Note: the PDK is modified. The flow below ran on IHP SG13G2 with a modified .lib file, in which the cells' delays, pin capacitances and power were randomly rescaled. The results are therefore not those of the original IHP SG13G2. The other PDK files (.lef, .gds, wire RC) are unchanged.

$ cat src/rtl/gfx_scan_pkg.sv
// gfx_scan_pkg: default raster constants and counter typedefs
// shared by the scan timer and its counters.
package gfx_scan_pkg;

  localparam int GBA_H_ACTIVE = 240;
  localparam int GBA_H_TOTAL  = 308;
  localparam int GBA_V_ACTIVE = 160;
  localparam int GBA_V_TOTAL  = 228;
  localparam int GBA_DOTS     = 4;

  localparam int GBA_HCNT_W = $clog2(GBA_H_TOTAL);
  localparam int GBA_VCNT_W = $clog2(GBA_V_TOTAL);
  localparam int GBA_ADDR_W = $clog2(GBA_H_ACTIVE * GBA_V_ACTIVE);

  typedef logic [GBA_HCNT_W-1:0] hcount_t;
  typedef logic [GBA_VCNT_W-1:0] vcount_t;
  typedef logic [GBA_ADDR_W-1:0] fb_addr_t;

endpackage

$ cat src/rtl/gfx_wrap_counter.sv
// gfx_wrap_counter: 0..MAX counter with sync clear and enable.
// Priority: clear > hold (~en) > wrap at MAX > increment.
module gfx_wrap_counter
  import gfx_scan_pkg::*;
#(
  parameter int WIDTH = 4,
  parameter int MAX   = 15
) (
  input  logic             clk_i,
  input  logic             rst_i,
  input  logic             en_i,
  input  logic             clear_i,
  output logic [WIDTH-1:0] count_o
);

  logic [WIDTH-1:0] count_q;
  logic [WIDTH-1:0] count_d;
  logic             last;

  assign last    = (count_q == WIDTH'(MAX));
  assign count_o = count_q;

  // next count with clear/hold/wrap priority
  always_comb begin
    count_d = count_q;
    if (clear_i)      count_d = '0;
    else if (!en_i)   count_d = count_q;
    else if (last)    count_d = '0;
    else              count_d = count_q + 1'b1;
  end

  // count register
  always_ff @(posedge clk_i or posedge rst_i) begin
    if (rst_i) count_q <= '0;
    else       count_q <= count_d;
  end

endmodule

$ cat src/rtl/gfx_scan_timer.sv
// gfx_scan_timer: pixel-scan timing, blanking, fb address, buffer select.
// Optional line compare enabled by defining GFX_SCAN_VMATCH_EN.
module gfx_scan_timer
  import gfx_scan_pkg::*;
#(
  parameter  int H_ACTIVE       = GBA_H_ACTIVE,
  parameter  int H_TOTAL        = GBA_H_TOTAL,
  parameter  int V_ACTIVE       = GBA_V_ACTIVE,
  parameter  int V_TOTAL        = GBA_V_TOTAL,
  parameter  int DOTS_PER_PIXEL = GBA_DOTS,
  localparam int HCNT_W = $clog2(H_TOTAL),
  localparam int VCNT_W = $clog2(V_TOTAL),
  localparam int ADDR_W = $clog2(H_ACTIVE * V_ACTIVE)
) (
  input  logic              clock,
  input  logic              reset,
  input  logic              en,
  input  logic              sync_clear,
  output logic              pix_step,
  output logic [HCNT_W-1:0] hcount,
  output logic [VCNT_W-1:0] vcount,
  output logic              hblank,
  output logic              vblank,
  output logic              hblank_start,
  output logic              vblank_start,
  output logic              frame_start,
  output logic              wen,
  output logic [ADDR_W-1:0] fb_addr,
  output logic              buf_sel
`ifdef GFX_SCAN_VMATCH_EN
  ,
  input  logic [VCNT_W-1:0] vcount_target,
  output logic              vmatch,
  output logic              vmatch_pulse
`endif
);

  localparam int PRE_W = (DOTS_PER_PIXEL > 1) ? $clog2(DOTS_PER_PIXEL) : 1;

  logic [PRE_W-1:0] pre_cnt;
  logic             h_last;
  logic             v_last;
  logic             line_wrap;
  logic             frame_wrap;
  logic             last_vis;
  logic             vbl_entry;

  logic [ADDR_W-1:0] fb_addr_q, fb_addr_d;
  logic              buf_sel_q, buf_sel_d;
  logic              hbs_q, hbs_d;
  logic              vbs_q, vbs_d;
  logic              fs_q, fs_d;

  gfx_wrap_counter #(.WIDTH(PRE_W), .MAX(DOTS_PER_PIXEL - 1)) u_pre (
    .clk_i   (clock),
    .rst_i   (reset),
    .en_i    (en),
    .clear_i (sync_clear),
    .count_o (pre_cnt)
  );

  gfx_wrap_counter #(.WIDTH(HCNT_W), .MAX(H_TOTAL - 1)) u_hcnt (
    .clk_i   (clock),
    .rst_i   (reset),
    .en_i    (pix_step),
    .clear_i (sync_clear),
    .count_o (hcount)
  );

  gfx_wrap_counter #(.WIDTH(VCNT_W), .MAX(V_TOTAL - 1)) u_vcnt (
    .clk_i   (clock),
    .rst_i   (reset),
    .en_i    (line_wrap),
    .clear_i (sync_clear),
    .count_o (vcount)
  );

  assign pix_step   = en && (pre_cnt == PRE_W'(DOTS_PER_PIXEL - 1));
  assign h_last     = (hcount == HCNT_W'(H_TOTAL - 1));
  assign v_last     = (vcount == VCNT_W'(V_TOTAL - 1));
  assign line_wrap  = pix_step && h_last;
  assign frame_wrap = line_wrap && v_last;
  assign vbl_entry  = line_wrap && (vcount == VCNT_W'(V_ACTIVE - 1));
  assign last_vis   = (hcount == HCNT_W'(H_ACTIVE - 1)) &&
                      (vcount == VCNT_W'(V_ACTIVE - 1));

  assign hblank       = (hcount >= HCNT_W'(H_ACTIVE));
  assign vblank       = (vcount >= VCNT_W'(V_ACTIVE));
  assign wen          = !hblank && !vblank;
  assign fb_addr      = fb_addr_q;
  assign buf_sel      = buf_sel_q;
  assign hblank_start = hbs_q;
  assign vblank_start = vbs_q;
  assign frame_start  = fs_q;

  // address, buffer select and registered pulses; the last visible
  // pixel does not advance so the address peaks at the final pixel
  always_comb begin
    fb_addr_d = fb_addr_q;
    buf_sel_d = buf_sel_q;
    hbs_d     = 1'b0;
    vbs_d     = 1'b0;
    fs_d      = 1'b0;
    if (sync_clear) begin
      fb_addr_d = '0;
      fs_d      = 1'b1;
    end else if (pix_step) begin
      if (frame_wrap)            fb_addr_d = '0;
      else if (wen && !last_vis) fb_addr_d = fb_addr_q + 1'b1;
      if (vbl_entry) buf_sel_d = ~buf_sel_q;
      hbs_d = (hcount == HCNT_W'(H_ACTIVE - 1));
      vbs_d = vbl_entry;
      fs_d  = frame_wrap;
    end
  end

  // state and pulse registers
  always_ff @(posedge clock or posedge reset) begin
    if (reset) begin
      fb_addr_q <= '0;
      buf_sel_q <= 1'b0;
      hbs_q     <= 1'b0;
      vbs_q     <= 1'b0;
      fs_q      <= 1'b0;
    end else begin
      fb_addr_q <= fb_addr_d;
      buf_sel_q <= buf_sel_d;
      hbs_q     <= hbs_d;
      vbs_q     <= vbs_d;
      fs_q      <= fs_d;
    end
  end

`ifdef GFX_SCAN_VMATCH_EN
  logic [VCNT_W-1:0] v_next;
  logic              vmp_q, vmp_d;

  assign v_next       = v_last ? '0 : vcount + 1'b1;
  assign vmatch       = (vcount == vcount_target);
  assign vmatch_pulse = vmp_q;

  // pulse only on the step that moves onto the target line
  always_comb begin
    vmp_d = 1'b0;
    if (!sync_clear && line_wrap)
      vmp_d = (v_next == vcount_target);
  end

  // match pulse register
  always_ff @(posedge clock or posedge reset) begin
    if (reset) vmp_q <= 1'b0;
    else       vmp_q <= vmp_d;
  end
`endif

endmodule
$ cat config.mk
export PLATFORM = ihp-sg13g2
export DESIGN_NAME = gfx_scan_timer
export DESIGN_NICKNAME = d
export VERILOG_FILES = /design/src/rtl/gfx_scan_pkg.sv /design/src/rtl/gfx_wrap_counter.sv /design/src/rtl/gfx_scan_timer.sv
export SDC_FILE = /design/constraint.sdc
export NUM_CORES = 1
export LEC_CHECK = 0
export BUFFER_PORTS_ARGS = -buffer_cell sg13g2_buf_2
export CAP_MARGIN = 15
export CELL_PAD_IN_SITES_DETAIL_PLACEMENT = 1
export CELL_PAD_IN_SITES_GLOBAL_PLACEMENT = 2
export CORE_MARGIN = 20
export CORE_UTILIZATION = 36
export DETAILED_ROUTE_END_ITERATION = 8
export HOLD_SLACK_MARGIN = 0.06
export LIB_FILES = /design/modified/sg13g2_stdcell_typ_1p20V_25C.lib
export MAX_ROUTING_LAYER = Metal4
export PLACE_DENSITY_LB_ADDON = 0.05
export SYNTH_ARGS = -nofsm -noshare
export SYNTH_HDL_FRONTEND = slang
export SYNTH_SLANG_ARGS = --single-unit
$ cat constraint.sdc
create_clock -name clock -period 2.9 [get_ports clock]
set_clock_uncertainty 0.05 [all_clocks]
set_input_delay 0.29 -clock clock [delete_from_list [all_inputs] [get_ports clock]]
set_output_delay 0.29 -clock clock [all_outputs]
set_load 0.01 [all_outputs]
$ cat ihp-sg13g2_excerpts/config.mk
# From ihp-sg13g2/config.mk (excerpt)
# The design's config.mk overrides what is set with ?=.
export DONT_USE_CELLS += \
sg13g2_lgcp_1 \
sg13g2_sighold \
sg13g2_slgcp_1 \
sg13g2_dfrbp_2
export IO_PLACER_V ?= Metal2
export IO_PLACER_H ?= Metal3
export MIN_ROUTING_LAYER    ?= Metal2
export MAX_ROUTING_LAYER    ?= Metal5
$ cat ihp-sg13g2_excerpts/tech.lef
# From ihp-sg13g2/lef/sg13g2_tech.lef (excerpt)
LAYER Metal1
  TYPE ROUTING ;
  DIRECTION HORIZONTAL ;
  PITCH 0.42 ;
  WIDTH 0.16 ;
END Metal1
LAYER Metal2
  TYPE ROUTING ;
  DIRECTION VERTICAL ;
  PITCH 0.48 ;
  WIDTH 0.20 ;
END Metal2
LAYER Metal3
  TYPE ROUTING ;
  DIRECTION HORIZONTAL ;
  PITCH 0.42 ;
  WIDTH 0.20 ;
END Metal3
LAYER Metal4
  TYPE ROUTING ;
  DIRECTION VERTICAL ;
  PITCH 0.48 ;
  WIDTH 0.20 ;
END Metal4
LAYER Metal5
  TYPE ROUTING ;
  DIRECTION HORIZONTAL ;
  PITCH 0.42 ;
  WIDTH 0.20 ;
END Metal5
# From ihp-sg13g2/lef/sg13g2_stdcell.lef (excerpt)
SITE CoreSite
  CLASS CORE ;
  SIZE 0.48 BY 3.78 ;
END CoreSite
$ cat ihp-sg13g2_excerpts/setRC.tcl
# From ihp-sg13g2/setRC.tcl (excerpt)
# Resistance in kohm and capacitance in pF, per um of wire. Final timing uses extracted values instead.
set_layer_rc -layer Metal2 -resistance 2.53519E-03 -capacitance 1.69121E-04
set_layer_rc -layer Metal3 -resistance 1.54329E-03 -capacitance 1.82832E-04
set_layer_rc -layer Metal4 -resistance 6.31424E-04 -capacitance 1.66454E-04
set_layer_rc -layer Metal5 -resistance 6.84051E-04 -capacitance 8.57431E-05
set_wire_rc -signal -resistance 2.07259E-03 -capacitance 1.73072E-04
set_wire_rc -clock -resistance 2.48603E-03 -capacitance 1.44812E-04
$ cat ihp-sg13g2_excerpts/modified/cells.lib
/* modified .lib (not the original values) */
/* Excerpt of the modified library that the flow read. Cells: for some kinds of gate, the type with
   the most total area after synthesis (run 1). It also covers part of the worst setup path after
   synthesis (run 1). Some of that path's arcs have their delay table, with only the index points
   near the path's slews and loads. The other tables are samples, cut to their first index points.
   Everything else is left out. */
/* /design/modified/sg13g2_stdcell_typ_1p20V_25C.lib (modified) */
library (sg13g2_stdcell_typ_1p20V_25C) {
  delay_model : table_lookup;
  capacitive_load_unit (1,pf);
  leakage_power_unit : "1pW";
  time_unit : "1ns";
  voltage_unit : "1V";
  nom_voltage : 1.2;
  power_lut_template (POWER_7x7ds1) {
    variable_1 : input_transition_time;
    variable_2 : total_output_net_capacitance;
  }
  lu_table_template (TIMING_DELAY_7x7ds1) {
    variable_1 : input_net_transition;
    variable_2 : total_output_net_capacitance;
  }
  power_lut_template (passive_POWER_7x1ds1) {
    variable_1 : input_transition_time;
  }
  cell (sg13g2_a21oi_1) {
    area : 9.072;
    cell_leakage_power : 147.675;
    pin (Y) {
      direction : "output";
      function : "!((A1*A2)+B1)";
      max_capacitance : 0.3;
      timing () {
        related_pin : "A1";
        timing_sense : negative_unate;
        timing_type : combinational;
        cell_rise (TIMING_DELAY_7x7ds1) {
          index_1 ("0.0186, 0.0966, 0.174");
          index_2 ("0.001, 0.0234, 0.039");
          values ( \
            "0.0511321, 0.194786, 0.292922", \
            "0.0791861, 0.230167, 0.328765", \
            "0.0945429, 0.259913, 0.359765" \
          );
        }
      }
    }
    pin (A1) {
      direction : "input";
      capacitance : 0.00367698;
    }
    pin (A2) {
      direction : "input";
      capacitance : 0.00372038;
    }
    pin (B1) {
      direction : "input";
      capacitance : 0.00351151;
    }
  }
  cell (sg13g2_and3_1) {
    area : 12.7008;
    cell_leakage_power : 241.992;
    pin (X) {
      direction : "output";
      function : "(A*B*C)";
      max_capacitance : 0.3;
    }
    pin (A) {
      direction : "input";
      capacitance : 0.00268786;
    }
    pin (B) {
      direction : "input";
      capacitance : 0.00266527;
    }
    pin (C) {
      direction : "input";
      capacitance : 0.00267383;
    }
  }
  cell (sg13g2_and4_1) {
    area : 14.5152;
    pin (X) {
      direction : "output";
      function : "(A*B*C*D)";
      max_capacitance : 0.3;
      timing () {
        related_pin : "C";
        timing_sense : positive_unate;
        timing_type : combinational;
        cell_rise (TIMING_DELAY_7x7ds1) {
          index_1 ("0.174, 0.3294");
          index_2 ("0.001, 0.0234");
          values ( \
            "0.293186, 0.426937", \
            "0.346859, 0.485599" \
          );
        }
      }
    }
    pin (A) {
      direction : "input";
      capacitance : 0.00251196;
    }
    pin (B) {
      direction : "input";
      capacitance : 0.00264554;
    }
    pin (C) {
      direction : "input";
      capacitance : 0.00264066;
    }
    pin (D) {
      direction : "input";
      capacitance : 0.0026491;
    }
  }
  cell (sg13g2_buf_2) {
    area : 9.072;
    pin (X) {
      direction : "output";
      function : "A";
      max_capacitance : 0.6;
      timing () {
        related_pin : "A";
        timing_sense : positive_unate;
        timing_type : combinational;
        cell_rise (TIMING_DELAY_7x7ds1) {
          index_1 ("0.174, 0.3294");
          index_2 ("0.001, 0.0468");
          values ( \
            "0.133038, 0.215185", \
            "0.172655, 0.25958" \
          );
        }
      }
    }
    pin (A) {
      direction : "input";
      capacitance : 0.00382412;
    }
  }
  cell (sg13g2_buf_4) {
    area : 14.5152;
    cell_leakage_power : 280.004;
    pin (X) {
      direction : "output";
      function : "A";
      max_capacitance : 1.2;
    }
    pin (A) {
      direction : "input";
      capacitance : 0.00540514;
    }
  }
  cell (sg13g2_dfrbpq_1) {
    area : 48.9888;
    cell_leakage_power : 500.306;
    pin (Q) {
      direction : "output";
      function : "IQ";
      max_capacitance : 0.3;
      timing () {
        related_pin : "CLK";
        timing_sense : non_unate;
        timing_type : rising_edge;
        cell_rise (TIMING_DELAY_7x7ds1) {
          index_1 ("0.0186, 0.0966");
          index_2 ("0.039, 0.0648, 0.108");
          values ( \
            "0.439688, 0.558992, 0.757431", \
            "0.503202, 0.621912, 0.820483" \
          );
        }
      }
    }
    pin (CLK) {
      direction : "input";
      capacitance : 0.00412682;
      internal_power () {
        rise_power (passive_POWER_7x1ds1) {
          index_1 ("0.0186, 0.0966");
          values ( \
            "0.00961072, 0.00927463" \
          );
        }
      }
    }
    pin (D) {
      direction : "input";
      capacitance : 0.00211523;
    }
    pin (RESET_B) {
      direction : "input";
      capacitance : 0.00757912;
    }
    ff (IQ,IQN) {
      clear : "RESET_B'";
      clocked_on : "CLK";
      next_state : "D";
    }
  }
  cell (sg13g2_inv_1) {
    area : 5.4432;
    cell_leakage_power : 107.735;
    pin (Y) {
      direction : "output";
      function : "!(A)";
      max_capacitance : 0.3;
      timing () {
        related_pin : "A";
        timing_sense : negative_unate;
        timing_type : combinational;
        cell_rise (TIMING_DELAY_7x7ds1) {
          index_1 ("0.0186, 0.0966");
          index_2 ("0.001, 0.0234, 0.039");
          values ( \
            "0.020976, 0.0865948, 0.1307", \
            "0.0406301, 0.129927, 0.175789" \
          );
        }
      }
    }
    pin (A) {
      direction : "input";
      capacitance : 0.00418648;
    }
  }
  cell (sg13g2_mux2_1) {
    area : 18.144;
    cell_leakage_power : 243.876;
    pin (X) {
      direction : "output";
      function : "(!S*A0)+(S*A1)";
      max_capacitance : 0.3;
      timing () {
        related_pin : "A1";
        timing_sense : positive_unate;
        timing_type : combinational;
        cell_fall (TIMING_DELAY_7x7ds1) {
          index_1 ("0.0186, 0.0966");
          index_2 ("0.001, 0.0234, 0.039");
          values ( \
            "0.113482, 0.200969, 0.244863", \
            "0.15055, 0.239191, 0.283314" \
          );
        }
      }
    }
    pin (A0) {
      direction : "input";
      capacitance : 0.00322544;
    }
    pin (A1) {
      direction : "input";
      capacitance : 0.00334615;
    }
    pin (S) {
      direction : "input";
      capacitance : 0.00585836;
    }
  }
  cell (sg13g2_nand3_1) {
    area : 9.072;
    cell_leakage_power : 121.187;
    pin (Y) {
      direction : "output";
      function : "!(A*B*C)";
      max_capacitance : 0.3;
      internal_power () {
        related_pin : "C";
        rise_power (POWER_7x7ds1) {
          index_1 ("0.0186, 0.0966");
          index_2 ("0.001, 0.0234");
          values ( \
            "0.00284061, 0.00285501", \
            "0.00258418, 0.00272614" \
          );
        }
      }
    }
    pin (A) {
      direction : "input";
      capacitance : 0.00429086;
    }
    pin (B) {
      direction : "input";
      capacitance : 0.00448414;
    }
    pin (C) {
      direction : "input";
      capacitance : 0.00443896;
    }
  }
  cell (sg13g2_nand4_1) {
    area : 10.8864;
    pin (Y) {
      direction : "output";
      function : "!(A*B*C*D)";
      max_capacitance : 0.3;
      timing () {
        related_pin : "D";
        timing_sense : negative_unate;
        timing_type : combinational;
        cell_fall (TIMING_DELAY_7x7ds1) {
          index_1 ("0.0966, 0.174, 0.3294");
          index_2 ("0.0234, 0.039");
          values ( \
            "0.362481, 0.516119", \
            "0.391795, 0.546105", \
            "0.442519, 0.600709" \
          );
        }
      }
    }
    pin (A) {
      direction : "input";
      capacitance : 0.00427783;
    }
    pin (B) {
      direction : "input";
      capacitance : 0.00448541;
    }
    pin (C) {
      direction : "input";
      capacitance : 0.00451331;
    }
    pin (D) {
      direction : "input";
      capacitance : 0.00446902;
    }
  }
  cell (sg13g2_nor3_1) {
    area : 9.072;
    cell_leakage_power : 125.511;
    pin (Y) {
      direction : "output";
      function : "!(A+B+C)";
      max_capacitance : 0.3;
      timing () {
        related_pin : "C";
        timing_sense : negative_unate;
        timing_type : combinational;
        cell_fall (TIMING_DELAY_7x7ds1) {
          index_1 ("0.0186, 0.0966, 0.174");
          index_2 ("0.001, 0.0234");
          values ( \
            "0.0262505, 0.0806377", \
            "0.0521657, 0.131387", \
            "0.0657913, 0.169166" \
          );
        }
      }
      internal_power () {
        related_pin : "C";
        rise_power (POWER_7x7ds1) {
          index_1 ("0.0186, 0.0966");
          index_2 ("0.001, 0.0234");
          values ( \
            "0.00357206, 0.00396498", \
            "0.00340973, 0.003707" \
          );
        }
      }
    }
    pin (A) {
      direction : "input";
      capacitance : 0.00319164;
    }
    pin (B) {
      direction : "input";
      capacitance : 0.0032036;
    }
    pin (C) {
      direction : "input";
      capacitance : 0.00307269;
    }
  }
  cell (sg13g2_nor4_2) {
    area : 21.7728;
    pin (Y) {
      direction : "output";
      function : "!(A+B+C+D)";
      max_capacitance : 0.6;
      timing () {
        related_pin : "A";
        timing_sense : negative_unate;
        timing_type : combinational;
        cell_rise (TIMING_DELAY_7x7ds1) {
          index_1 ("0.174, 0.3294, 0.6408");
          index_2 ("0.001, 0.0468");
          values ( \
            "0.168645, 0.474819", \
            "0.193531, 0.512571", \
            "0.22246, 0.576016" \
          );
        }
      }
    }
    pin (A) {
      direction : "input";
      capacitance : 0.00610441;
    }
    pin (B) {
      direction : "input";
      capacitance : 0.00606019;
    }
    pin (C) {
      direction : "input";
      capacitance : 0.00601238;
    }
    pin (D) {
      direction : "input";
      capacitance : 0.00586601;
    }
  }
  cell (sg13g2_o21ai_1) {
    area : 9.072;
    cell_leakage_power : 162.099;
    pin (Y) {
      direction : "output";
      function : "!((A1+A2)*B1)";
      max_capacitance : 0.3;
      timing () {
        related_pin : "A1";
        timing_sense : negative_unate;
        timing_type : combinational;
        cell_rise (TIMING_DELAY_7x7ds1) {
          index_1 ("0.0186, 0.0966");
          index_2 ("0.001, 0.0234");
          values ( \
            "0.0614942, 0.205737", \
            "0.0877204, 0.235549" \
          );
        }
      }
    }
    pin (A1) {
      direction : "input";
      capacitance : 0.00472017;
    }
    pin (A2) {
      direction : "input";
      capacitance : 0.00467684;
    }
    pin (B1) {
      direction : "input";
      capacitance : 0.00449348;
    }
  }
  cell (sg13g2_or3_1) {
    area : 12.7008;
    cell_leakage_power : 195.077;
    pin (X) {
      direction : "output";
      function : "(A+B+C)";
      max_capacitance : 0.3;
      timing () {
        related_pin : "A";
        timing_sense : positive_unate;
        timing_type : combinational;
        cell_rise (TIMING_DELAY_7x7ds1) {
          index_1 ("0.0186, 0.0966, 0.174");
          index_2 ("0.001, 0.0234, 0.039");
          values ( \
            "0.0703665, 0.144095, 0.191739", \
            "0.114932, 0.18909, 0.23669", \
            "0.145231, 0.220579, 0.268138" \
          );
        }
      }
    }
    pin (A) {
      direction : "input";
      capacitance : 0.00389135;
    }
    pin (B) {
      direction : "input";
      capacitance : 0.00379145;
    }
    pin (C) {
      direction : "input";
      capacitance : 0.00360462;
    }
  }
  cell (sg13g2_xnor2_1) {
    area : 14.5152;
    cell_leakage_power : 342.79;
    pin (Y) {
      direction : "output";
      function : "!(A^B)";
      max_capacitance : 0.3;
      timing () {
        related_pin : "A";
        timing_sense : non_unate;
        timing_type : combinational;
        cell_rise (TIMING_DELAY_7x7ds1) {
          index_1 ("0.0186, 0.0966, 0.174");
          index_2 ("0.001, 0.0234, 0.039");
          values ( \
            "0.0892096, 0.305721, 0.453209", \
            "0.134378, 0.358476, 0.506562", \
            "0.162437, 0.404042, 0.553407" \
          );
        }
      }
    }
    pin (A) {
      direction : "input";
      capacitance : 0.00736454;
    }
    pin (B) {
      direction : "input";
      capacitance : 0.00666569;
    }
  }
}
The following results are with the modified .lib, not the original.
# --- Use of the excerpt's cells after synthesis (run 1) ---
synth_cells_by_type:
  columns: ["lib_cell", "n", "area_um2"]
  rows:
  - ["dfrbpq_1", 39, 1910.6]
  - ["nor3_1", 21, 190.5]
  - ["nand3_1", 18, 163.3]
  - ["a21oi_1", 17, 154.2]
  - ["inv_1", 24, 130.6]
  - ["xnor2_1", 8, 116.1]
  - ["mux2_1", 6, 108.9]
  - ["nand4_1", 7, 76.2]
  - ["o21ai_1", 8, 72.6]
  - ["or3_1", 4, 50.8]
  - ["buf_4", 3, 43.5]
  - ["nor4_2", 2, 43.5]
  - ["and3_1", 3, 38.1]
  - ["and4_1", 2, 29.0]
  - ["buf_2", 1, 9.1]
  - ["other types (15)", 71, 711.2]
  - ["total", 234, 3848.3]

# --- Slew, load and delay along the worst setup path after synthesis (run 1) ---
# Ideal clock, no wire load.
synth_launch:
  path_type: "register to register"
  launch_clk_at_ns: 0.0000
synth_arcs:
  columns: ["lib_cell", "pins", "edges", "in_slew_ns", "fanout", "output_load_pF", "arc_delay_ns", "out_arrival_ns"]
  rows:
  - ["dfrbpq_1", "CLK -> Q", "rise -> rise", 0.0000, 9, 0.0402, 0.4303, 0.4303]
  - ["and4_1", "C -> X", "rise -> rise", 0.2832, 2, 0.0093, 0.3816, 0.8119]
  - ["nand4_1", "D -> Y", "rise -> fall", 0.1072, 8, 0.0325, 0.4566, 1.2685]
  - ["nor4_2", "A -> Y", "fall -> rise", 0.4944, 3, 0.0106, 0.2792, 1.5477]
  - ["buf_2", "A -> X", "rise -> rise", 0.1956, 10, 0.0316, 0.1938, 1.7414]
  - ["nor3_1", "C -> Y", "rise -> fall", 0.0887, 1, 0.0033, 0.0574, 1.7988]
  - ["mux2_1", "A1 -> X", "fall -> fall", 0.0548, 1, 0.0021, 0.1352, 1.9340]
synth_path_end:
  arrival_time_ns: 1.9340
  t_required_ns: 2.6430
  path_slack_ns: 0.7090

The following results are with the modified .lib, not the original.
==> results of run 1 <==
## metal layers
metal	track usage (%)	share of wire, %
Metal3	9.270	47
Metal5	-	0
Metal4	0	0.75
Metal2	13.33	52
## synthesized netlist by cell type (3+ instances only)
cell type  number
a21oi_1        17
o21ai_1         8
inv_1          24
xor2_1          5
nand2_1        10
mux2_1          6
nor4_1          8
nand3_1        18
xnor2_1         8
a21o_1         10
nand4_1         7
buf_4           3
nor3_1         21
or3_1           4
nor2_1         19
and3_1          3
dfrbpq_1       39
and2_1          4
buf_1           4
## worst max-delay path by stage
stage,startpoint,endpoint,cells past startpoint
after floorplan,u_hcnt.count_o[4]$_DFFE_PP0P_,fb_addr[8]$_DFFE_PP0P_,6
after global placement,u_hcnt.count_o[5]$_DFFE_PP0P_,fb_addr[2]$_DFFE_PP0P_,6
after detailed placement,u_hcnt.count_o[5]$_DFFE_PP0P_,fb_addr[2]$_DFFE_PP0P_,6
after CTS,u_hcnt.count_o[5]$_DFFE_PP0P_,fb_addr[2]$_DFFE_PP0P_,6
after global routing,u_pre.count_o[0]$_DFFE_PP0P_,fb_addr[5]$_DFFE_PP0P_,6
final,u_hcnt.count_o[5]$_DFFE_PP0P_,fb_addr[2]$_DFFE_PP0P_,6
## sequential cells by signal, summed over array words and instances, names as in the netlist
register	count
fb_addr	16
u_hcnt.count_o	9
u_vcnt.count_o	8
u_pre.count_o	2
buf_sel	1
frame_start	1
hblank_start	1
vblank_start	1
## final cells by class
class | instances | area share (%)
clock buffer | 9 | 2.956
multi-input combinational | 161 | 38.10
clock inverter | 1 | 0.1232
timing repair buffer | 63 | 12.23
inverter | 25 | 3.366
sequential | 39 | 43.23
## power by group
group | total [mW] | internal, mW | switching [mW]
Clock | 0.297 | 0.138 | 0.159
Sequential | 0.639 | 0.635 | 0.00468
Combinational | 0.0414 | 0.0134 | 0.0279
Total | 0.978 | 0.786 | 0.191
## cell families after synthesis
group	after synthesis	synth area share, %
AND/OR/NAND/NOR	106	26.45
flip-flops	39	49.65
AO/OA/AOI/OAI	36	9.571
buffers and inverters	34	6.601
XOR/XNOR	13	4.903
multiplexers	6	2.829
## worst max-delay path: stages (launching register included)
cell and delay (ns):
dfrbpq_1 0.49, and4_1 0.40, nand4_1 0.33, nor4_2 0.41, or2_2 0.26, buf_1 0.22, a21oi_1 0.09
==> results.cfg, run 1 <==
[run_status]
status = complete, no violations

[final_layout]
mostFrequentLayoutCells = buf_2, dfrbpq_1, inv_1
multiInputGateArea_um2 = 1684
final_common_cell = buf_2
fill_cells = 729
areaGrowthSynthToFinish_pct = 14.85
final_area_um2 = 4420
nets = 303
final_cells = 298
utilization_pct = 43.58
regArea_um2 = 1911
layout-drive-gt1-share_pct = 20.81
diodes = 0

[floorplan]
dieArea_um2 = 20560
start_util_pct = 37.94
coreArea_um2 = 10140
io_pins = 45
core.rowCount = 26
taps = 0
die-width_um = 143.4
chipHeight_um = 143.4

[yosys]
synth_top_cell_area_share_pct = 49.65
ys_seq_area_share_pct = 49.65
ys.flop_type = dfrbpq_1
yosysWarnings = 1
synthCells = 234
syn_avg_cell_area_um2 = 16.45
syn-num-nets = 238
ys_seq_elements = 39
synth_largest_area_cell = dfrbpq_1
netlist_area_um2 = 3848
synthDistinctLibCells = 30
synth_area_leaders = dfrbpq_1, nor3_1, nand3_1

[setup_path]
crit_fanout = 8
ff2ff_path_depth = 6
end_kind = register
rr_startpoint = u_hcnt.count_o[5]$_DFFE_PP0P_
start_kind = register
critPathKind = register to register
crit_required_ns = 2.94
crit_arrival_ns = 2.50
reg2reg_setup_slack_ns = 0.44
timing.rr.end = fb_addr[2]$_DFFE_PP0P_

[place]
dpl-instance-area_um2 = 4284
preCtsSetupSlack_ns = 0.4600
place_inst = 288
place.detailed.hpwl_um = 6213
place.gp.congestion = 0.6463
io_buffers = 44

[worst_hold_path]
hold_start = en
whs_endpoint = u_pre.count_o[0]$_DFFE_PP0P_
hold_path_depth = 3
hp-class = input port to register

[global_route]
antenna_found_initial = 0
grt_pass1_wl_um = 12470
grt_use_total_pct = 7.697
grt_max_degree = 9
grt_pass1_vias = 1968
overflow = 0

[clock_network]
clk_latency_ns = 0.29
cts.path.max_buffers = 2
cts_root_buffer = buf_4
clk_pin_slew_ns = 0.06
cts_sinks = 39
ctsResizeCount = 0
ctsHoldBuffers = 0
post-cts-setup-buffer-count = 0
cts_buffers = 9
h-tree-depth = 3
cts_tree = done

[route]
vias_per_cell = 6.087
first_pass_iters = 4
ant_nets = 0
avgRoutedWirePerCell_um = 26.75
drt-total-wl_um = 7972
vias = 1814
wl_metal2_um = 4176
wl_metal3_um = 3735
dr_wl_metal4_um = 60
drt-initial-drc-count = 82
route.detailed.drc = 0

[timing]
post-route-period-util_pct = 85.00
setup_tns_ns = 0
relSlewSlack_pct = 81.75
rsz0062_at_grt = no
fmax_mhz = 405.7
hold_viol_final = 0
slew_viol_final = 0
setup_viol = 0
drv_fanout = 0
holdWs_ns = 0.2543
fin_crit_ns = 2.465
worst_pin_slew_ns = 0.4577
setup_ws_ns = 0.4351

[power_and_ir_drop]
vdd_drop_max_mv = 1.716
power_density_nw_per_um2 = 221.3
leakage_nw = 572.2
total_power_mw = 0.9779

[flow_run]
drv_cap = 0
(Power assumes the default switching activity.)
==> run 2: changes to the inputs <==
--- a/config.mk
+++ b/config.mk
@@ -5,12 +5,13 @@
 export SDC_FILE = /design/constraint.sdc
 export NUM_CORES = 1
 export LEC_CHECK = 0
+export ABC_AREA = 1
 export BUFFER_PORTS_ARGS = -buffer_cell sg13g2_buf_2
 export CAP_MARGIN = 15
 export CELL_PAD_IN_SITES_DETAIL_PLACEMENT = 1
 export CELL_PAD_IN_SITES_GLOBAL_PLACEMENT = 2
 export CORE_MARGIN = 20
-export CORE_UTILIZATION = 36
+export CORE_UTILIZATION = 31
 export DETAILED_ROUTE_END_ITERATION = 8
 export HOLD_SLACK_MARGIN = 0.06
 export LIB_FILES = /design/modified/sg13g2_stdcell_typ_1p20V_25C.lib
==> constraint.sdc (replaced) <==
create_clock -name clock -period 2.11 [get_ports clock]
set_clock_uncertainty 0.05 [all_clocks]
set_input_delay 0.211 -clock clock [delete_from_list [all_inputs] [get_ports clock]]
set_output_delay 0.211 -clock clock [all_outputs]
set_load 0.01 [all_outputs]
The following results are with the modified .lib, not the original.
==> run 2 against run 1 <==
Via count is 1.3% lower. Critical endpoint is now u_vcnt.count_o[7]$_DFFE_PP0P_. Sequential cell count unchanged. Non-clock buffer count rose by 1. Fmax rose by 31%. Highest routed layer unchanged. Worst setup slack got worse by 0.20 ns. Largest power group unchanged.
==> results.cfg, run 2 <==
[timing]
rsz0062_at_grt = no
fmax_mhz = 532.7
drv_fanout = 0
setup_viol = 0
fin_crit_ns = 1.877
slew_viol_final = 0
post-route-period-util_pct = 88.97
hold_viol_final = 0
worst_pin_slew_ns = 0.4108
relSlewSlack_pct = 83.62
setup_tns_ns = 0

[power_and_ir_drop]
leakage_nw = 664.8
total_power_mw = 1.399
vdd_drop_max_mv = 3.015
power_density_nw_per_um2 = 323.9

[route]
ant_nets = 0
wl_metal3_um = 3884
avgRoutedWirePerCell_um = 25.28
dr_wl_metal4_um = 8
first_pass_iters = 3
vias_per_cell = 5.611
drt-total-wl_um = 8064
vias = 1790
drt-initial-drc-count = 68
wl_metal2_um = 4171
route.detailed.drc = 0

[floorplan]
start_util_pct = 33.02
chipHeight_um = 148.1
die-width_um = 148.1
taps = 0
io_pins = 45
core.rowCount = 27
coreArea_um2 = 10970
dieArea_um2 = 21940

[setup_path]
rr_startpoint = u_pre.count_o[0]$_DFFE_PP0P_
startpoint = u_pre.count_o[0]$_DFFE_PP0P_
crit_fanout = 7
critPathCapture = u_vcnt.count_o[7]$_DFFE_PP0P_
end_kind = register
reg2reg_setup_slack_ns = 0.23
start_kind = register
ff2ff_path_depth = 10
crit_arrival_ns = 1.92
timing.rr.end = u_vcnt.count_o[7]$_DFFE_PP0P_
crit_required_ns = 2.15
critPathKind = register to register

[clock_network]
cts_sinks = 39
cts_tree = done
clk_pin_slew_ns = 0.06
cts.path.max_buffers = 2
clk_latency_ns = 0.29
ctsHoldBuffers = 0
cts_buffers = 9
h-tree-depth = 3
cts_root_buffer = buf_4

[final_layout]
fill_cells = 821
diodes = 0
nets = 324
areaGrowthSynthToFinish_pct = 19.18
layout-drive-gt1-share_pct = 22.88
final_common_cell = inv_1
mostFrequentLayoutCells = inv_1, buf_2, dfrbpq_1
final_cells = 319
largest_register_ffs = 16

[global_route]
grt_pass1_vias = 2018
grt_pass1_wl_um = 12770
overflow = 0
antenna_found_initial = 0
grt_max_degree = 9
grt_use_total_pct = 7.327

[place]
place.detailed.hpwl_um = 6507
place_inst = 308
io_buffers = 44
place.gp.congestion = 0.6073

[worst_hold_path]
hp-class = input port to register

[yosys]
synth_top_cell_area_share_pct = 52.73
synth_largest_area_cell = dfrbpq_1
ys_seq_elements = 39
synthCells = 246
synth_commonest_cells = inv_1, dfrbpq_1, nor2_1
ys_seq_area_share_pct = 52.73
synthDistinctLibCells = 21
ys.flop_type = dfrbpq_1
syn_avg_cell_area_um2 = 14.73
netlist_area_um2 = 3623
yosysMostFrequentCell = inv_1
synth_area_leaders = dfrbpq_1, inv_1, nor3_1
yosysWarnings = 1
syn-num-nets = 250

[flow_run]
drv_cap = 0

[run_status]
status = complete, no violations
==> run 2: worst min path at each step <==
stage,from,endpoint,slack [ns],cells past startpoint
3_3_place_gp,u_pre.count_o[1]$_DFFE_PP0P_,u_pre.count_o[1]$_DFFE_PP0P_,0.42,2
4_1_cts,sync_clear,u_hcnt.count_o[3]$_DFFE_PP0P_,0.11,2
3_5_place_dp,u_pre.count_o[1]$_DFFE_PP0P_,u_pre.count_o[1]$_DFFE_PP0P_,0.43,2
5_1_grt,en,u_pre.count_o[0]$_DFFE_PP0P_,0.11,3
2_1_floorplan,sync_clear,u_hcnt.count_o[3]$_DFFE_PP0P_,0.25,1
6_report,sync_clear,u_hcnt.count_o[6]$_DFFE_PP0P_,0.12,2
==> run 2: logic make-up (layout without fill, tap and decap cells) <==
kind of cell | after synthesis | in the layout | synth area share, %
AND/OR/NAND/NOR | 115 | 115 | 28.34
flip-flops | 39 | 39 | 52.73
AO/OA/AOI/OAI | 40 | 40 | 10.27
XOR/XNOR | 3 | 3 | 1.202
buffers and inverters | 49 | 122 | 7.461
==> run 2: where the power goes <==
part / switching, mW / total [mW] / internal, mW
clock: 0.216 / 0.407 / 0.190
combinational: 0.0627 / 0.0983 / 0.0356
sequential: 0.00888 / 0.894 / 0.885
==> run 2: metal layers <==
| layer | track usage (%) | vias to the layer above | share of wire, % |
|---|---|---|---|
| Metal5 | - | - | 0 |
| Metal4 | 0 | 0 | 0.099 |
| Metal3 | 9.154 | 2 | 48 |
| Metal1 | - | 976 | - |
| Metal2 | 12.24 | 812 | 52 |
==> run 2: final cells by class <==
cell class	count	area [um2]	area share, %
flip-flops and latches	39	1912	44.29
multi-input cells	158	1446	33.49
repair buffers	64	562.5	13.03
inverters	48	261.3	6.050
clock buffers	9	130.6	3.025
clock inverters	1	5.443	0.1261
==> run 2: repair_timing <==
item,4_1_cts,5_1_grt
setup buffers,0,1
endpoints found under the setup margin,0,7
gates resized for setup,0,2
==> run 2: critical path, stage by stage, from the launching register on <==
cell      delay (ns)
dfrbpq_1        0.36
nand2_2         0.11
nor2b_2         0.18
inv_1           0.12
nor3_2          0.13
nor2_2          0.11
buf_1           0.17
nor3_2          0.18
inv_1           0.09
nor3_1          0.11
nor3_1          0.06
==> run 2: stage by stage <==
| step | hold slack (ns) | setup WS (ns) | cell area [um2] | util (%) |
|---|---|---|---|---|
| global route | 0.1097 | 0.01710 | 4318 | 39.35 |
| global placement | 0.4220 | 0.1705 | 4169 | 38.00 |
| detailed placement | 0.4267 | 0.1594 | 4169 | 38.00 |
| finish | 0.1207 | 0.2327 | 4318 | 39.35 |
| floorplan | 0.2502 | 0.3353 | 3623 | - |
| CTS | 0.1118 | 0.1388 | 4306 | 39.24 |
==> run 3: changes to the inputs <==
--- a/config.mk
+++ b/config.mk
@@ -6,10 +6,11 @@
 export NUM_CORES = 1
 export LEC_CHECK = 0
 export ABC_AREA = 1
-export BUFFER_PORTS_ARGS = -buffer_cell sg13g2_buf_2
+export BUFFER_PORTS_ARGS = -buffer_cell sg13g2_buf_4
 export CAP_MARGIN = 15
 export CELL_PAD_IN_SITES_DETAIL_PLACEMENT = 1
 export CELL_PAD_IN_SITES_GLOBAL_PLACEMENT = 2
+export CORE_ASPECT_RATIO = 2
 export CORE_MARGIN = 20
 export CORE_UTILIZATION = 31
 export DETAILED_ROUTE_END_ITERATION = 8
The following results are with the modified .lib, not the original.
==> run 3 against run 2 <==
Design area increased by 7.7%. Largest cell class unchanged. Total power increased by 18%. Fmax decreased by 2.9%. Critical path type unchanged. Sequential power increased by 0.6%. Sequential cell count unchanged. Non-clock buffer count increased by 4. Via count increased by 4.0%.
==> results.cfg, run 3 (same netlist as run 2, synthesis figures left out) <==
[final_layout]
mostFrequentLayoutCells = inv_1, buf_4, dfrbpq_1
layout-drive-gt1-share_pct = 21.98
final_common_cell = inv_1
largest_register_ffs = 16
fill_cells = 836
nets = 328
diodes = 0
utilization_pct = 41.59
areaGrowthSynthToFinish_pct = 28.34

[power_and_ir_drop]
vdd_drop_max_mv = 2.929
total_power_mw = 1.653
leakage_nw = 654.3
power_density_nw_per_um2 = 355.5

[route]
vias_per_cell = 5.765
vias = 1862
drt-total-wl_um = 8775
drt-initial-drc-count = 94
route.detailed.drc = 0
ant_nets = 0
first_pass_iters = 4
avgRoutedWirePerCell_um = 27.17

[floorplan]
die-width_um = 116.4
core.rowCount = 39
coreArea_um2 = 11180
io_pins = 45
start_util_pct = 32.41
taps = 0
chipHeight_um = 192.9
dieArea_um2 = 22460

[clock_network]
cts_tree = done
clk_pin_slew_ns = 0.04
h-tree-depth = 3
cts_root_buffer = buf_8
clk_latency_ns = 0.23
cts_buffers = 9
cts_sinks = 39
cts.path.max_buffers = 2

[setup_path]
crit_arrival_ns = 1.89
end_kind = register
crit_slowest_cell = dfrbpq_1
critPathKind = register to register
crit_required_ns = 2.07
crit_fanout = 6
ff2ff_path_depth = 9
start_kind = register
crit_path_cell_trace = inv_1 > nor2_1 > nand3_1 > buf_1 > nor2_1 > nor2_2 > nor2_2 > nor3_2 > nor3_1
reg2reg_setup_slack_ns = 0.18
max_stage_delay_ns = 0.33

[timing]
holdWs_ns = 0.1575
worst_pin_slew_ns = 0.3633
drv_fanout = 0
setup_tns_ns = 0
fmax_mhz = 517.4
post-route-period-util_pct = 91.61
rsz0062_at_grt = no
relSlewSlack_pct = 85.51
fin_crit_ns = 1.933
hold_viol_final = 0
setup_viol = 0
slew_viol_final = 0

[place]
place.gp.congestion = 0.6205
place.detailed.hpwl_um = 7149
io_buffers = 44

[global_route]
antenna_found_initial = 0
grt_pass1_wl_um = 13680
grt_pass1_vias = 1954
overflow = 0
grt_max_degree = 9
grt_use_total_pct = 8.172

[worst_hold_path]
hp-class = input port to register
hold_path_depth = 2

[run_status]
status = complete, no violations

[flow_run]
drv_cap = 0
-- run 3: cell types whose count changed in the layout (fill, tap and decap cells not counted), sizes merged --
cell / delta
buf: +4
-- run 3: what timing repair did --
item,CTS,global route
hold buffers,0,0
resized for setup,0,1
setup buffers,0,2
endpoints found under the setup margin,0,4
-- run 3: metal layers --
layer / wire length [um] / up-vias / GRT usage, %
Metal5: 0 / - / -
Metal4: 47 / 0 / 0
Metal3: 3125 / 14 / 7.095
Metal2: 5602 / 856 / 17.83
Metal1: - / 992 / -
-- run 3: final timing paths --
kind | start | endpoint
setup / recovery | u_vcnt.count_o[0]$_DFFE_PP0P_ | fb_addr[10]$_DFFE_PP0P_
hold / removal | sync_clear | u_hcnt.count_o[3]$_DFFE_PP0P_
setup reg to reg | u_vcnt.count_o[0]$_DFFE_PP0P_ | fb_addr[10]$_DFFE_PP0P_
hold reg to reg | u_pre.count_o[1]$_DFFE_PP0P_ | u_pre.count_o[1]$_DFFE_PP0P_
max in group asynchronous | reset | fb_addr[4]$_DFFE_PP0P_
min in group asynchronous | reset | u_hcnt.count_o[8]$_DFFE_PP0P_
-- run 3: area by class of cell --
type	instances	area [um2]	area share (%)
inverter	48	261.3	5.618
multi-input combinational	158	1446	31.10
timing repair buffer	68	814.7	17.52
clock buffer	9	212.3	4.565
clock inverter	1	5.443	0.1171
sequential	39	1911	41.08
-- run 3: metrics by stage --
step	setup WS (ns)	instance area (um2)	std cells
finish	0.1771	4650	323
global route	0.01224	4650	323
CTS	0.1131	4630	321
detailed placement	0.1376	4413	311
global placement	0.1209	4413	311
floorplan	0.3353	3623	246
-- run 3: worst max-delay path, delay by kind of cell, from the launching register on --
family / cells / cell delay (ns)
flip-flops: 1 / 0.33
AND/OR/NAND/NOR: 7 / 1.06
buffers and inverters: 2 / 0.27
-- run 3: report_power, final --
part	total, mW	internal, mW	switching, mW
Combinational	0.107	0.0433	0.0638
Clock	0.647	0.377	0.269
Sequential	0.899	0.889	0.0105
Total	1.65	1.31	0.343
